--- config.mk ---
export PLATFORM = asap7
export DESIGN_NAME = sync_filter_bank_flat
export DESIGN_NICKNAME = d
export VERILOG_FILES = /design/src/rtl/sync_pkg.sv /design/src/rtl/sync_filter_bank_if.sv /design/src/rtl/sync_filter_ch.sv /design/src/rtl/sync_filter_bank.sv /design/src/flat_wrapper.sv
export SDC_FILE = /design/constraint.sdc
export NUM_CORES = 1
export LEC_CHECK = 0
export BUFFER_PORTS_ARGS = -buffer_cell BUFx4_ASAP7_75t_R
export CORE_MARGIN = 1
export CORE_UTILIZATION = 50
export CORNER = TC
export CTS_CLUSTER_SIZE = 20
export DETAILED_ROUTE_END_ITERATION = 10
export PLACE_DENSITY = 0.72
export SYNTH_ARGS = -nofsm -noshare
export SYNTH_HDL_FRONTEND = slang
export SYNTH_HIERARCHICAL = 1
export SYNTH_MINIMUM_KEEP_SIZE = 0
export SYNTH_SLANG_ARGS = --single-unit
--- constraint.sdc ---
# times in ps, capacitances in fF
create_clock -name clk -period 404 [get_ports clk]
set_clock_uncertainty 20 [all_clocks]
set_input_delay 20.2 -clock clk [delete_from_list [all_inputs] [get_ports clk]]
set_output_delay 20.2 -clock clk [all_outputs]
set_load 0.5 [all_outputs]
--- src/rtl/sync_pkg.sv ---
// Shared constants and helpers for clock-domain-crossing blocks.
package sync_pkg;

    localparam int SYNC_STAGES_MIN = 2;

    // Ceiling log2; callers size counters with clog2(max_value + 1).
    function automatic int clog2(input int value);
        int result;
        int rem;
        result = 0;
        rem    = value - 1;
        while (rem > 0) begin
            result = result + 1;
            rem    = rem >> 1;
        end
        return result;
    endfunction

endpackage

--- src/rtl/sync_filter_bank_if.sv ---
// Bundle of the filter bank's mode control, raw inputs and conditioned outputs.
interface sync_filter_bank_if #(
    parameter int NCH = 8
);
    logic           filt_en;
    logic [NCH-1:0] in_async;
    logic [NCH-1:0] level_out;
    logic [NCH-1:0] rise_pulse;
    logic [NCH-1:0] fall_pulse;
    logic           change_any;

    modport master (
        output filt_en,
        output in_async,
        input  level_out,
        input  rise_pulse,
        input  fall_pulse,
        input  change_any
    );

    modport slave (
        input  filt_en,
        input  in_async,
        output level_out,
        output rise_pulse,
        output fall_pulse,
        output change_any
    );
endinterface

--- src/rtl/sync_filter_ch.sv ---
// One conditioner channel: synchroniser chain, stable-count glitch filter and
// registered edge pulses coincident with the filtered level change.
module sync_filter_ch
    import sync_pkg::*;
#(
    parameter int   SYNC_STAGES = 2,
    parameter int   FILT_CYCLES = 4,
    parameter logic INIT_VAL    = 1'b0
) (
    input  logic clk,
    input  logic rst,
    input  logic filt_en,
    input  logic mode_chg,
    input  logic in_async,
    output logic level_out,
    output logic rise_pulse,
    output logic fall_pulse
);

    localparam int STAGES = (SYNC_STAGES < SYNC_STAGES_MIN) ? SYNC_STAGES_MIN : SYNC_STAGES;
    localparam int CNT_W  = clog2(FILT_CYCLES + 1);
    localparam logic [CNT_W-1:0] CNT_LAST = CNT_W'(FILT_CYCLES - 1);

    (* ASYNC_REG = "TRUE" *) logic [STAGES-1:0] sync_reg;

    logic             sync_q;
    logic             level_reg;
    logic             level_next;
    logic [CNT_W-1:0] cnt_reg;
    logic [CNT_W-1:0] cnt_next;
    logic             rise_reg;
    logic             rise_next;
    logic             fall_reg;
    logic             fall_next;

    always_ff @(posedge clk or negedge rst) begin
        if (!rst) begin
            sync_reg <= {STAGES{INIT_VAL}};
        end else begin
            sync_reg <= {sync_reg[STAGES-2:0], in_async};
        end
    end

    assign sync_q = sync_reg[STAGES-1];

    // A mode change only clears the count; the level is held so the switch itself never pulses.
    always_comb begin
        level_next = level_reg;
        cnt_next   = cnt_reg;
        if (mode_chg) begin
            cnt_next = '0;
        end else if (!filt_en) begin
            level_next = sync_q;
            cnt_next   = '0;
        end else if (sync_q == level_reg) begin
            cnt_next = '0;
        end else if (cnt_reg == CNT_LAST) begin
            level_next = sync_q;
            cnt_next   = '0;
        end else begin
            cnt_next = cnt_reg + 1'b1;
        end
        rise_next = ~level_reg &  level_next;
        fall_next =  level_reg & ~level_next;
    end

    always_ff @(posedge clk or negedge rst) begin
        if (!rst) begin
            level_reg <= INIT_VAL;
            cnt_reg   <= '0;
            rise_reg  <= 1'b0;
            fall_reg  <= 1'b0;
        end else begin
            level_reg <= level_next;
            cnt_reg   <= cnt_next;
            rise_reg  <= rise_next;
            fall_reg  <= fall_next;
        end
    end

    assign level_out  = level_reg;
    assign rise_pulse = rise_reg;
    assign fall_pulse = fall_reg;

endmodule

--- src/rtl/sync_filter_bank.sv ---
// Multi-channel asynchronous-input conditioner: NCH independent sync/filter/edge
// channels sharing a filter-enable control; change_any is the only cross-channel logic.
module sync_filter_bank
    import sync_pkg::*;
#(
    parameter int             NCH         = 8,
    parameter int             SYNC_STAGES = 2,
    parameter int             FILT_CYCLES = 4,
    parameter logic [NCH-1:0] INIT_VAL    = '0
) (
    input  logic              clk,
    input  logic              rst,
    sync_filter_bank_if.slave bus
);

    logic           filt_en_reg;
    logic           mode_chg;
    logic [NCH-1:0] level_vec;
    logic [NCH-1:0] rise_vec;
    logic [NCH-1:0] fall_vec;

    // Previous mode, so every channel can clear its count on the cycle filt_en changes.
    always_ff @(posedge clk or negedge rst) begin
        if (!rst) begin
            filt_en_reg <= 1'b1;
        end else begin
            filt_en_reg <= bus.filt_en;
        end
    end

    assign mode_chg = bus.filt_en ^ filt_en_reg;

    generate
        for (genvar gi = 0; gi < NCH; gi++) begin : g_ch
            sync_filter_ch #(
                .SYNC_STAGES (SYNC_STAGES),
                .FILT_CYCLES (FILT_CYCLES),
                .INIT_VAL    (INIT_VAL[gi])
            ) u_ch (
                .clk        (clk),
                .rst        (rst),
                .filt_en    (bus.filt_en),
                .mode_chg   (mode_chg),
                .in_async   (bus.in_async[gi]),
                .level_out  (level_vec[gi]),
                .rise_pulse (rise_vec[gi]),
                .fall_pulse (fall_vec[gi])
            );
        end
    endgenerate

    assign bus.level_out  = level_vec;
    assign bus.rise_pulse = rise_vec;
    assign bus.fall_pulse = fall_vec;
    assign bus.change_any = |(rise_vec | fall_vec);

endmodule
--- src/flat_wrapper.sv ---
// flat-port wrapper written by rule: the top's interface ports become plain ports
module sync_filter_bank_flat import sync_pkg::*;
#(
    parameter int             NCH         = 8,
    parameter int             SYNC_STAGES = 2,
    parameter int             FILT_CYCLES = 4,
    parameter logic [NCH-1:0] INIT_VAL    = '0
)
  (clk, rst, bus_filt_en, bus_in_async, bus_level_out, bus_rise_pulse, bus_fall_pulse, bus_change_any);
  sync_filter_bank_if #(.NCH(NCH)) bus_i ();
  input  logic clk;
  input  logic rst;
  input wire logic [$bits(bus_i.filt_en)-1:0] bus_filt_en;
  input wire logic [$bits(bus_i.in_async)-1:0] bus_in_async;
  output wire logic [$bits(bus_i.level_out)-1:0] bus_level_out;
  output wire logic [$bits(bus_i.rise_pulse)-1:0] bus_rise_pulse;
  output wire logic [$bits(bus_i.fall_pulse)-1:0] bus_fall_pulse;
  output wire logic [$bits(bus_i.change_any)-1:0] bus_change_any;
  assign bus_i.filt_en = bus_filt_en;
  assign bus_i.in_async = bus_in_async;
  assign bus_level_out = bus_i.level_out;
  assign bus_rise_pulse = bus_i.rise_pulse;
  assign bus_fall_pulse = bus_i.fall_pulse;
  assign bus_change_any = bus_i.change_any;
  sync_filter_bank #(.NCH(NCH), .SYNC_STAGES(SYNC_STAGES), .FILT_CYCLES(FILT_CYCLES), .INIT_VAL(INIT_VAL)) u_core (.clk(clk), .rst(rst), .bus(bus_i));
endmodule
Yosys cells after proc, flatten, opt, wreduce, memory -nomap -nowiden
Index checks and enable logic that the tools add are counted.
{"block": "totals", "regBits": 65, "word_cells": 164}
{"block": "classes", "addsub": 8, "eq_ne": 16, "muxes": 64, "bitwise": 34, "reduce_logical": 1}
{"op": "two-way mux 3 bit", "n": 32}
{"op": "two-way mux 1 bit", "n": 32}
{"op": "adder 3 x 1 -> 3 bit (second input constant)", "n": 8}
{"op": "equality test 3 x 2 -> 1 bit (second input constant)", "n": 8}
{"op": "bitwise AND 1 bit", "n": 16}
{"op": "inverter 1 bit", "n": 16}
{"op": "equality test 1 bit", "n": 8}
{"op": "bitwise OR 8 bit", "n": 1}
{"op": "OR reduction 8 bit", "n": 1}
{"op": "bitwise XOR 1 bit", "n": 1}

Longest topological paths before layout
{"block": "depth", "depth_word": 7, "mapped_depth": 5, "mapped_depth_nobuf": 5}

By module
Netlist, hierarchy kept.
{"mod": "sync_filter_ch", "instances": 8, "cells_each": 29, "area_per_inst_um2": 4.884, "seq_area_each_um2": 3.033}
{"mod": "sync_filter_bank", "instances": 1, "cells_each": 8, "area_per_inst_um2": 1.094, "seq_area_each_um2": 0.379}

Worst setup path before layout
No wires, ideal clock.
{"block": "synth_path", "kind": "reg-to-reg", "start": "register u_core.filt_en_reg", "end": "register u_core.g_ch[1].u_ch.cnt_reg[2]", "setup_time_ps": 20.0, "arrival_ps": 196.2, "required_ps": 364.0, "slack_ps": 167.9, "path_stages_with_launch": 5, "path_buffers": 0, "period_less_slack_ps": 236.1, "path_cell_list": "DFFASRHQNx1 XNOR2x2 INVx1 AND3x2 OA211x2"}
{"block": "synth_between", "elab_chain_cells": 2}
{"item": "from (decl)", "line_no": "sync_filter_bank.sv:16", "rtl": "logic filt_en_reg;"}
{"item": "from (signal assigned)", "line_no": "sync_filter_bank.sv:27", "rtl": "filt_en_reg <= bus.filt_en;"}
{"item": "bitwise XOR 1 bit", "line_no": "sync_filter_bank.sv:31", "rtl": "assign mode_chg = bus.filt_en ^ filt_en_reg;"}
{"item": "named net u_core.mode_chg", "line_no": "sync_filter_bank.sv:17", "rtl": "logic mode_chg;"}
{"item": "two-way mux 3 bit", "line_no": "sync_filter_ch.sv:50", "rtl": "if (mode_chg) begin"}
{"item": "named net u_core.g_ch[1].u_ch.cnt_next[2]", "line_no": "sync_filter_ch.sv:30", "rtl": "logic [CNT_W-1:0] cnt_next;"}
{"item": "to (signal assigned)", "line_no": "sync_filter_ch.sv:75", "rtl": "cnt_reg <= cnt_next;"}
{"item": "to (decl)", "line_no": "sync_filter_ch.sv:29", "rtl": "logic [CNT_W-1:0] cnt_reg;"}
The timed path passes the listed nets, and every way through them passes these cells.

Final worst setup path
{"block": "layout_path", "start": "register u_core.g_ch[1].u_ch.rise_reg", "end": "output bus_change_any"}
{"block": "layout_between", "elab_chain_cells": 2}
{"item": "from (decl)", "line_no": "sync_filter_ch.sv:31", "rtl": "logic rise_reg;"}
{"item": "from (signal assigned)", "line_no": "sync_filter_ch.sv:76", "rtl": "rise_reg <= rise_next;"}
{"item": "bitwise OR 8 bit", "line_no": "sync_filter_bank.sv:55", "rtl": "assign bus.change_any = |(rise_vec | fall_vec);"}
{"item": "OR reduction 8 bit", "line_no": "sync_filter_bank.sv:55"}
{"item": "to (decl)", "line_no": "flat_wrapper.sv:18", "rtl": "output wire logic [$bits(bus_i.change_any)-1:0] bus_change_any;"}
No other way between the ends.

==> flow_metrics.tcl <==
set metrics [dict create \
    grt_pass1_vias 2463 \
    ant_nets 0 \
    worst_pin_slew_ps 88.9 \
    final_core_util_pct 68.5 \
    r2r_start "u_core/filt_en_reg" \
    synth_top_area_share_pct 61.3 \
    cts.sink_count 65 \
    register_area_um2 24.6 \
    wl_per_cell_um 1.34 \
    start_kind "flop" \
    rsz0062_at_grt "no" \
    maxSlewViolCount 0 \
    rows 32 \
    synthFlopType "DFFASRHQNx1" \
    ys_warn_count 41 \
    cap_viol_max_count 0 \
    drt_iter0_drc 32 \
    die_h_um 11.0 \
    io_pins 36 \
    dr.pass1.iters 4 \
    htree_num_levels 3 \
    clkTransAtPathRegs_ps 30 \
    finalSetupTns_ps 0 \
    grt_start_max_net_pins 65 \
    synth_commonest_cells "65 x DFFASRHQNx1, 56 x INVx1, 16 x AND2x2, 16 x AND3x1, 16 x NOR2x1" \
    relSlewSlack_pct 72.2 \
    viasPerCell 5.30 \
    leakage_nw 34.0 \
    syn_area_um2 40.2 \
    whs_ps 7.40 \
    tritoncts "done" \
    cts_buffer_depth 2 \
    drc 0 \
    powerDensity_mw_per_mm2 6810 \
    end_kind "output port" \
    path_max_fanout 2 \
    gr-usage-all-layers_pct 6.70 \
    cts_root_buf "BUFx2" \
    grt_pass1_wl_um 1030 \
    largest_reg_flops 24 \
    die_w_um 11.0 \
    yosysSeqAreaShare_pct 61.3 \
    hpwl_um 412 \
    fin_nets 394 \
    portBuffers 35 \
    routed_wl_um 604 \
    fmax_ghz 3.11 \
    ys_ff_latch 65 \
    final-setup-viol-count 0 \
    numCtsBuffers 9 \
    core-area_um2 77.0 \
    ys_types 17 \
    hold_path_class "input pin to asynchronous set/reset pin" \
    syn_avg_cell_area_um2 0.167 \
    drive_gt1_share_pct 38.4 \
    syn_inst 240 \
    yosys-top-cells-area "DFFASRHQNx1 61%, INVx1 6.1%, AO31x2 4.6%" \
    hold_viol_final 0 \
    fill_cells 403 \
    multi_input_area_um2 12.7 \
    syn2layout_area_growth_pct 31.3 \
    post-route-period-util_pct 79.6 \
    status "finished, final reports clean" \
    gp_congestion 0.533 \
    cp.arrival_ps 281 \
    diodes 0 \
    cp.required_ps 364 \
    die_area_um2 120 \
    post-synth-top-area-cell "DFFASRHQNx1" \
    clk_latency_ps 62 \
    crit_start "u_core/g_ch[1].u_ch/rise_pulse" \
    cts_setup_buffers 0 \
    yosys.cell_count.top_type "DFFASRHQNx1" \
    post-route-min-period_ps 322 \
    async_flop_share_pct 100 \
    route.vias.total 2394 \
    hold_buffers 41 \
    vdd_ir_drop_max_mv 1.49 \
    gr-total-overflow 0 \
    critPathKind "flop to output port" \
    start_util_pct 52.2 \
]
power by group:
part / internal [mW] / leakage (nW) / switching (mW) / total, mW
Clock: 0.0629 / 1.85 / 0.0638 / 0.127
Combinational: 0.0432 / 21.8 / 0.0336 / 0.0768
Sequential: 0.144 / 10.3 / 0.0121 / 0.156
placed cells by master, fill, tap and decap left out, drive strengths merged:
cell,instances
BUF,91
XOR2,16
TIEHI,65
AND2,16
OA211,8
DFFASRHQN,65
AND3,24
NAND2,8
AO31,8
OR3,1
OA21,8
INV,57
OR4,3
XNOR2,1
NOR2,16
OR5,1
cell families after synthesis:
| group | after synthesis | share of synthesized area [%] |
|---|---|---|
| compound gates | 24 | 9.00 |
| xor+xnor | 17 | 7.08 |
| buf+inv | 56 | 6.10 |
| flops | 65 | 61.3 |
| other cells | 9 | 0.980 |
| simple gates | 69 | 15.5 |
through the flow:
stage	cells	instance area [um2]	power (mW)	setup WS, ps
3_5_place_dp	395	48.1	0.230	143
6_report	452	52.8	0.359	82.5
2_1_floorplan	296	42.6	0.204	168
4_1_cts	452	52.8	0.361	79.3
5_1_grt	452	52.8	0.373	68.3
3_3_place_gp	395	48.1	0.229	146
path summary, 6_finish.rpt:
path,endpoint,slack [ps],cells past startpoint
min in group clk,u_core/g_ch[4].u_ch/sync_reg[0],8,5
hold / removal,u_core/filt_en_reg,7,6
hold reg to reg,u_core/g_ch[5].u_ch/sync_reg[1],25,1
setup / recovery,bus_change_any,82,5
setup reg to reg,u_core/g_ch[4].u_ch/cnt_reg[2],149,4
max in group asynchronous,u_core/g_ch[0].u_ch/cnt_reg[2],296,6
worst max-delay path, cell delays in order (launching register included):
cell and delay (ps):
DFFASRHQNx1 62, INVx1 14, OR4x1 39, OR5x1 51, OR3x1 29, BUFx4 25
routing by layer:
| layer | wire length (um) | GRT usage, % |
|---|---|---|
| M2 | 199 | 12.4 |
| M5 | 24 | 3.31 |
| M7 | 0 | 0 |
| M3 | 326 | 14.7 |
| M6 | 0 | 0 |
| M4 | 54 | 2.36 |
area by class of cell:
| class | instances | area share [%] |
|---|---|---|
| clock inverters | 1 | 0.138 |
| clock buffers | 15 | 2.90 |
| flip-flops and latches | 65 | 46.7 |
| multi-input cells | 110 | 24.0 |
| inverters | 56 | 4.64 |
| repair buffers | 76 | 12.6 |
| tie cells | 65 | 5.39 |
| well taps | 64 | 3.54 |
Power figures use the tool's default switching activity.
